`src/rtl/stream_fifo_engine.sv`:
```
// ---------------------------------------------------------------------------
// stream_fifo_engine
//
// Parametrised FIFO core that sits behind the 8-pin user-module wrapper. It
// supports three operating modes plus a clear mode, all selected by `mode`:
//   00 CONFIG   : synchronous clear of pointers, shifters, rdata and flags
//   01 SERIAL   : bit-serial in (sin, MSB first) / bit-serial out (sout)
//   10 PARALLEL : word-wide in (wdata) / word-wide out (rdata)
//   11 CYCLE    : ring playback, the oldest word is re-appended every edge
//
// Ports
//   myclock              : single clock, all state updates on rising edge
//   resetn               : asynchronous active-low reset
//   mode[1:0]            : operating mode (see above)
//   push, pop            : write / read strobes (SERIAL and PARALLEL only)
//   sin                  : serial data in, MSB first
//   wdata[WORDSIZE-1:0]  : parallel write data
//   rdata[WORDSIZE-1:0]  : last word read, registered
//   sout                 : serial data out, MSB first
//   count[WIDTH:0]       : occupancy 0..DEPTH
//   empty, full, afull   : count==0, count==DEPTH, count>=AFULL
//   overflow, underflow  : sticky error flags
// ---------------------------------------------------------------------------
module stream_fifo_engine #(
    parameter int   WORDSIZE = 4,
    parameter int   DEPTH    = 8,
    parameter int   AFULL    = 6,
    localparam int  WIDTH    = $clog2(DEPTH)
) (
    input  logic                myclock,
    input  logic                resetn,
    input  logic [1:0]          mode,
    input  logic                push,
    input  logic                pop,
    input  logic                sin,
    input  logic [WORDSIZE-1:0] wdata,
    output logic [WORDSIZE-1:0] rdata,
    output logic                sout,
    output logic [WIDTH:0]      count,
    output logic                empty,
    output logic                full,
    output logic                afull,
    output logic                overflow,
    output logic                underflow
);

    typedef enum logic [1:0] {
        MODE_CONFIG   = 2'b00,
        MODE_SERIAL   = 2'b01,
        MODE_PARALLEL = 2'b10,
        MODE_CYCLE    = 2'b11
    } mode_t;

    localparam logic [WIDTH:0] PTR_ONE = (WIDTH+1)'(1);
    localparam logic [WIDTH:0] DEPTH_C = (WIDTH+1)'(DEPTH);
    localparam logic [WIDTH:0] AFULL_C = (WIDTH+1)'(AFULL);

    // Storage (not reset) and state registers
    logic [WORDSIZE-1:0] r_mem [DEPTH];
    logic [WIDTH:0]      r_wptr;
    logic [WIDTH:0]      r_rptr;
    logic [WORDSIZE-1:0] r_ishift;
    logic [WORDSIZE-1:0] r_oshift;
    logic [WORDSIZE-1:0] r_rdata;
    logic                r_overflow;
    logic                r_underflow;

    mode_t               w_mode;
    logic [WIDTH-1:0]    w_widx;
    logic [WIDTH-1:0]    w_ridx;
    logic [WORDSIZE-1:0] w_rword;
    logic [WORDSIZE-1:0] w_serial_word;
    logic [WORDSIZE-1:0] w_mem_wdata;
    logic [WIDTH:0]      w_count;
    logic                w_empty;
    logic                w_full;
    logic                w_active;
    logic                w_pop_acc;
    logic                w_push_acc;
    logic                w_cyc_step;
    logic                w_mem_we;
    logic                w_ovf_evt;
    logic                w_unf_evt;

    assign w_mode  = mode_t'(mode);
    assign w_widx  = r_wptr[WIDTH-1:0];
    assign w_ridx  = r_rptr[WIDTH-1:0];
    assign w_rword = r_mem[w_ridx];

    // The extra wrap bit makes wptr-rptr an exact occupancy, including DEPTH.
    assign w_count = r_wptr - r_rptr;
    assign w_empty = (w_count == '0);
    assign w_full  = (w_count == DEPTH_C);

    // The word a serial push stores includes the sin sample of this same edge.
    assign w_serial_word = {r_ishift[WORDSIZE-2:0], sin};

    // Accept rules: a pop frees a slot in the same edge, so a full FIFO can
    // still take a push when the pop goes through.
    assign w_active   = (w_mode == MODE_SERIAL) || (w_mode == MODE_PARALLEL);
    assign w_pop_acc  = w_active && pop && !w_empty;
    assign w_push_acc = w_active && push && (!w_full || w_pop_acc);
    assign w_cyc_step = (w_mode == MODE_CYCLE) && !w_empty;
    assign w_ovf_evt  = w_active && push && w_full && !w_pop_acc;
    assign w_unf_evt  = w_active && pop && w_empty;

    assign w_mem_we = w_push_acc || w_cyc_step;

    always_comb begin
        w_mem_wdata = wdata;
        case (w_mode)
            MODE_SERIAL: w_mem_wdata = w_serial_word;
            MODE_CYCLE:  w_mem_wdata = w_rword;   // re-append the oldest word
            default:     w_mem_wdata = wdata;
        endcase
    end

    // Memory write port. When full, wptr and rptr share an index; the read
    // side still sees the old word because reads are taken from the register
    // state before this edge.
    always_ff @(posedge myclock) begin
        if (w_mem_we) begin
            r_mem[w_widx] <= w_mem_wdata;
        end
    end

    always_ff @(posedge myclock or negedge resetn) begin
        if (!resetn) begin
            r_wptr      <= '0;
            r_rptr      <= '0;
            r_ishift    <= '0;
            r_oshift    <= '0;
            r_rdata     <= '0;
            r_overflow  <= 1'b0;
            r_underflow <= 1'b0;
        end else if (w_mode == MODE_CONFIG) begin
            r_wptr      <= '0;
            r_rptr      <= '0;
            r_ishift    <= '0;
            r_oshift    <= '0;
            r_rdata     <= '0;
            r_overflow  <= 1'b0;
            r_underflow <= 1'b0;
        end else begin
            if (w_push_acc || w_cyc_step) begin
                r_wptr <= r_wptr + PTR_ONE;
            end
            if (w_pop_acc || w_cyc_step) begin
                r_rptr  <= r_rptr + PTR_ONE;
                r_rdata <= w_rword;
            end
            // Shifters only move in SERIAL mode; they hold otherwise.
            if (w_mode == MODE_SERIAL) begin
                r_ishift <= w_serial_word;
                if (w_pop_acc) begin
                    r_oshift <= w_rword;
                end else begin
                    r_oshift <= {r_oshift[WORDSIZE-2:0], 1'b0};
                end
            end
            if (w_ovf_evt) begin
                r_overflow <= 1'b1;
            end
            if (w_unf_evt) begin
                r_underflow <= 1'b1;
            end
        end
    end

    assign rdata     = r_rdata;
    assign sout      = r_oshift[WORDSIZE-1];
    assign count     = w_count;
    assign empty     = w_empty;
    assign full      = w_full;
    assign afull     = (w_count >= AFULL_C);
    assign overflow  = r_overflow;
    assign underflow = r_underflow;

endmodule

```
`config.mk`:
```
export PLATFORM = asap7
export DESIGN_NAME = stream_fifo_engine
export DESIGN_NICKNAME = d
export VERILOG_FILES = /design/src/rtl/stream_fifo_engine.sv
export SDC_FILE = /design/constraint.sdc
export NUM_CORES = 1
export LEC_CHECK = 0
export ABC_AREA = 1
export BUFFER_PORTS_ARGS = -buffer_cell BUFx2_ASAP7_75t_R
export CAP_MARGIN = 20
export CORE_AREA = 1 1 10.4 11.5
export CORNER = WC
export CTS_CLUSTER_DIAMETER = 8
export CTS_CLUSTER_SIZE = 16
export DETAILED_ROUTE_END_ITERATION = 7
export DIE_AREA = 0 0 11.4 12.5
export PLACE_DENSITY = 0.77
export SLEW_MARGIN = 40
export SYNTH_ARGS = -nofsm -noshare
export SYNTH_HDL_FRONTEND = slang
export SYNTH_SLANG_ARGS = --single-unit
```
`constraint.sdc`:
```
# times in ps, capacitances in fF
create_clock -name myclock -period 530 [get_ports myclock]
set_input_delay 106 -clock myclock [delete_from_list [all_inputs] [get_ports myclock]]
set_output_delay 106 -clock myclock [all_outputs]
set_load 2 [all_outputs]
```
# Word-level counts from Yosys, hierarchy flattened
# Memory sizes are Yosys's and may differ from the RTL's.
# Index checks and enable logic that the tools add are counted.
classes:
  n_addsub: 3
  magnitude_cmp: 1
  eq_ne: 4
  muxes: 18
  reduce_logical: 22
op_table:
  columns: ["operator", "count"]
  rows:
  - ["2-to-1 mux 4 bit", 9]
  - ["nonzero test 2 bit", 5]
  - ["adder 4 x 1 -> 4 bit, second input constant", 2]
  - ["logical AND 1 bit", 8]
  - ["case mux 4 bit (2 select lines)", 1]
  - ["2-to-1 mux 1 bit", 6]
  - ["2-to-1 mux 3 bit", 2]
  - ["== test 2 bit, second input constant", 2]
  - ["== test 4 bit, second input constant", 1]
  - [">= comparator 4 x 3 -> 1 bit, second input constant", 1]
  - ["zero test 4 bit", 1]
  - ["logical OR 1 bit", 4]
  - ["subtractor 4 bit", 1]
  - ["zero test 1 bit", 3]
  - ["== test 2 x 1 -> 1 bit, second input constant", 1]
  - ["zero test 2 bit", 1]
word_totals:
  register_bits: 21
  ram_bits: 32
  in_bits: 11
  output_inout_bits: 14
  elab_cells: 56
  mem_count: 1
memory_table:
  columns: ["memory", "depth", "width", "read_ports", "rd_ports_with_merged_regs", "wr", "line", "rtl"]
  rows:
  - ["r_mem", 8, 4, 1, 0, 1, "59", "logic [WORDSIZE-1:0] r_mem [DEPTH];"]

# Depth between registers and ports, before layout
depth:
  ltp_word: 9
  depth_mapped: 12
  ltp_nobuf: 11

# Worst setup path before layout
# No wires, ideal clock.
synth_timing:
  kind: "flip-flop to flip-flop"
  startpoint: "reg r_rptr[0]"
  endpoint: "mem r_mem[0][0]"
  setup_time_ps: 9.8
  t_arrival_ps: 544.2
  required_ps: 520.2
  path_slack_ps: -24.0
  stages_incl_launch_ff: 12
  path_buffers: 0
  synth_period_minus_slack_ps: 554.0
  path_cell_list: "DFFASRHQNx1 -> INVx3 -> NAND2x2 -> FAx1 -> INVx1 -> AO21x1 -> AOI21x1 -> OAI21x1 -> OAI21x1 -> AOI21x1 -> NAND2x1 -> NAND2x2"
synth_between:
  elab_chain_cells: 9
  elab_cells_between_ends: 14
  cone_classes: "1 x add/sub; 1 x eq/ne; 3 x mux; 8 x reduce/logical; 1 x memory"
synth_lines:
  columns: ["item", "line", "rtl"]
  rows:
  - ["from (decl)", "61", "logic [WIDTH:0] r_rptr;"]
  - ["from (signal assigned)", "149", "r_rptr <= r_rptr + PTR_ONE;"]
  - ["subtractor 4 bit", "91", "assign w_count = r_wptr - r_rptr;"]
  - ["zero test 4 bit", "92", "assign w_empty = (w_count == '0);"]
  - ["zero test 1 bit", "101, 103", null]
  - ["logical AND 1 bit", "101", "assign w_pop_acc = w_active && pop && !w_empty;"]
  - ["logical OR 1 bit", "102", "assign w_push_acc = w_active && push && (!w_full || w_pop_acc);"]
  - ["logical AND 1 bit", "102", null]
  - ["logical OR 1 bit", "107", "assign w_mem_we = w_push_acc || w_cyc_step;"]
  - ["2-to-1 mux 1 bit", "122", "if (w_mem_we) begin"]
  - ["2-to-1 mux 1 bit (not written as such)", "123", "r_mem[w_widx] <= w_mem_wdata;"]
  - ["to (decl)", "59", null]
# Several ways; a longest one is shown, not always the timed one.

# Final worst setup path
layout_timing:
  startpoint: "reg r_wptr[0]"
  endpoint: "out afull"
layout_between:
  elab_chain_cells: 2
layout_lines:
  columns: ["item", "line", "rtl"]
  rows:
  - ["from (decl)", "60", "logic [WIDTH:0] r_wptr;"]
  - ["from (signal assigned)", "146", "r_wptr <= r_wptr + PTR_ONE;"]
  - ["subtractor 4 bit", "91", null]
  - [">= comparator 4 x 3 -> 1 bit", "175", "assign afull = (w_count >= AFULL_C);"]
  - ["to (decl)", "42", "output logic afull,"]
# No other way between the ends.

==> impl_results.md <==
- Status: complete, but fails checks
- Violated checks: setup timing
- Setup ws final: -48.4 ps
- CTS H-Tree Depth: 2
- Cell area after layout: about 61 um2
- Initial core utilization: roughly 54%
- Sequential share of the synthesized area: about 33%
- Max cap viols: 0
- First-pass GRT wire length: about 1600 um
- Die extent in x: 11.4 um
- Post-Place Setup Slack: -20.6 ps
- Async SR Flop Fraction: 39.6%
- #FFs+latches synth: between 50 and 60
- Num ports: 25
- FF+latch area: 17.3 um2
- Max stage delay on crit path: 126 ps
- Power per cell area: ~11000 mW/mm2
- Family with the most delay on the worst path: flip-flops
- Fmax: about 1700 MHz
- Clock power share: 7.5%
- Prevailing post-synth register cell: DFFHQNx1
- IO buf count: 24
- CTS Sinks: 53
- CP Data Required Time: 424 ps
- Gpl congestion: around 0.57
- Commonest non-fill, non-tap cell in the layout: NAND2x1
- Area of the multi-input gates: approximately 30 um2
- DR vias/cell: 6.13
- Clock Path Buffers: 2
- CTS root buf: BUFx2
- Static Leak: 654 nW
- CTS Hold Bufs: 0
- Clock latency on the worst-skew pair: 89 ps
- Crit-path cells: BUFx6f -> INVx3 -> NOR2x2 -> NAND2x2 -> AOI21x1 -> XOR2x2 -> INVx1 -> AO21x1 -> BUFx3
- Fin. Hold Viols: 0
- Placed Area: 57.2 um2
- Area growth syn-to-layout: 16.9%
- Cell Area, Synth: 51.9 um2
- Diodes inserted: 0
- DP HPWL: 733 um
- RSZ-0062 raised after global routing: true
- ANT nets after route: 0
- Die height: 12.5 um
- Hold Path Class: input port to asynchronous set/reset pin
- Synthesis Warnings: 1
- Pin count of the biggest net entering global routing: 22
- Sw frac: between 40% and 50%
- Relative slew slack: 53.8%
- Final Skew: 10.8 ps
- Reg clk slew, reported paths: 73 ps
- Share of layout cells above drive strength 1: 31.9%
- WL/cell: between 1.5 and 2 um
- FP Rows: 38
- Ranking of synthesized cells by area: DFFHQNx1, DFFASRHQNx1, NAND2x1
- Peak VDD IR: 5.32 mV
- Critical Path Sink Type: primary output
- Final Cycle Share: 109%
- Combinational group share of total power: 67.3%
- Core box area: ~96 um2
- CTS tree: built
- Vias in the first global route: 3436
- Area leader, netlist: DFFHQNx1
- Reg power frac: 25.3%
- Top cell type's share of synthesized area: around 18%
- Fill cells: 503
- Critical Path Fanout Max: 3
- Slew Viols, Final: 0
- Crit path DAT: 472 ps
- Worst-Margin Slew: 148 ps
- GRT Residual Overflow: 0
- Die area: roughly 140 um2
- Distinct cells, synth: 31
- Mapped Cells: 411
- Total Wirelength: 927 um
- 1st-pass router iterations: 6
- Nets@finish: 507
- Final Util: 63.4%
- Post-route minimum period: between 500 and 600 ps
- Slowest cell on crit path: DFFASRHQNx1
- WP buf/inv: 4
- Mean area per synthesized cell: roughly 0.13 um2
- Worst Setup Start Kind: flop
- GR Util All Layers: between 8 and 9%
- Net load switching power: 0.298 mW
- Number of buffers created by CTS: 5
- Final setup vio count: between 40 and 50
- Internal Power: between 0.3 and 0.4 mW
- # DRC: 0
- CP Class: flop to primary output
- Commonest cells after routing, fill and taps aside: NAND2x1, INVx1, BUFx2
- Vias post-DR: 3507
- Drt first-iter violations: 69
metal layers:
metal,track usage (%),wire (um),vias up
M3,18.7,493,137
M7,0,0,-
M5,1.81,21,0
M2,19.1,354,1920
M6,0,0,0
M4,1.52,58,24
M1,-,-,1426
worst paths after layout:
kind | startpoint | end | slack [ps] | cells after the start
setup / recovery | r_wptr[0]$_DFFE_PN0P_ | afull | -48 | 9
hold / removal | resetn | r_oshift[1]$_DFFE_PN0P_ | 23 | 1
setup reg to reg | r_rptr[0]$_DFFE_PN0P_ | r_mem[1][1]$_DFFE_PP_ | -38 | 13
hold reg to reg | rdata[1]$_DFFE_PN0P_ | rdata[1]$_DFFE_PN0P_ | 82 | 1
max in group asynchronous | resetn | r_rptr[0]$_DFFE_PN0P_ | 462 | 1
min in group myclock | mode[1] | r_ishift[1]$_DFFE_PN0P_ | 51 | 2
logic make-up (layout without fill, tap and decap cells):
group	after synthesis	after routing	synth area share [%]
compound gates	98	98	22.0
xor+xnor	6	6	1.85
simple gates	165	165	32.8
fa+ha+maj	1	1	0.393
flops	53	53	33.3
other cells	1	21	0.0842
buf+inv	87	152	9.57
worst reg2reg max path, stage by stage, from the launching register on:
cell and delay (ps):
DFFASRHQNx1 124, INVx3 24, NAND2x2 18, FAx1 41
INVx1 38, BUFx3 39, NOR2x2 19, OAI21x1 18
AOI21x1 24, BUFx3 34, AOI21x1 51, OAI21x1 62
NAND2x1 35, NAND2x2 21
power by group through the flow:
stage | clock, mW | sequential (mW) | combinational, mW
final | 0.0496 | 0.167 | 0.446
after global routing | 0.0522 | 0.170 | 0.469
after CTS | 0.0501 | 0.167 | 0.435
after detailed placement | 0 | 0.177 | 0.401
after global placement | 0 | 0.177 | 0.397
after floorplan | 0 | 0.172 | 0.344
through the flow:
step / power [mW] / setup TNS [ps] / hold slack (ps) / cells
5_1_grt: 0.690 / -2546 / 24.0 / 572
6_report: 0.662 / -1334 / 23.0 / 572
3_3_place_gp: 0.574 / -541 / 84.0 / 541
3_5_place_dp: 0.578 / -580 / 83.3 / 541
4_1_cts: 0.653 / -1268 / 24.3 / 566
2_1_floorplan: 0.515 / -696 / 77.8 / 431
final cells by class:
| class | count | area share (%) |
|---|---|---|
| Tie cell | 21 | 1.51 |
| Tap cell | 76 | 3.65 |
| Sequential cell | 53 | 28.5 |
| Clock buffer | 8 | 1.42 |
| Timing Repair Buffer | 66 | 9.84 |
| Multi-Input combinational cell | 270 | 49.0 |
| Inverter | 77 | 6.03 |
| Timing Repair inverter | 1 | 0.0960 |
sequential cells by signal, summed over array words and instances (netlist names):
| register | cells |
|---|---|
| overflow | 1 |
| rdata | 4 |
| r_oshift | 4 |
| r_rptr | 4 |
| underflow | 1 |
| r_mem | 32 |
| r_wptr | 4 |
| r_ishift | 3 |
repair_timing:
item	4_1_cts	5_1_grt
setup buffers	17	6
gates cloned	0	1
pin swaps	30	8
gates resized for setup	16	5
setup endpoints to repair	41	49
synthesized netlist by cell type, types with 5 or more instances:
master       count
INVx1           71
DFFHQNx1        32
OAI21x1         31
NAND2x1         87
AO221x1          8
NAND2x2         37
AND2x2           9
AND3x1          10
AO21x1           9
XNOR2x2          5
NOR2x1          14
DFFASRHQNx1     21
OA21x2          18
AOI21x1         22
NOR2x2           5
OAI22x1          8
(Power assumes the default switching activity.)
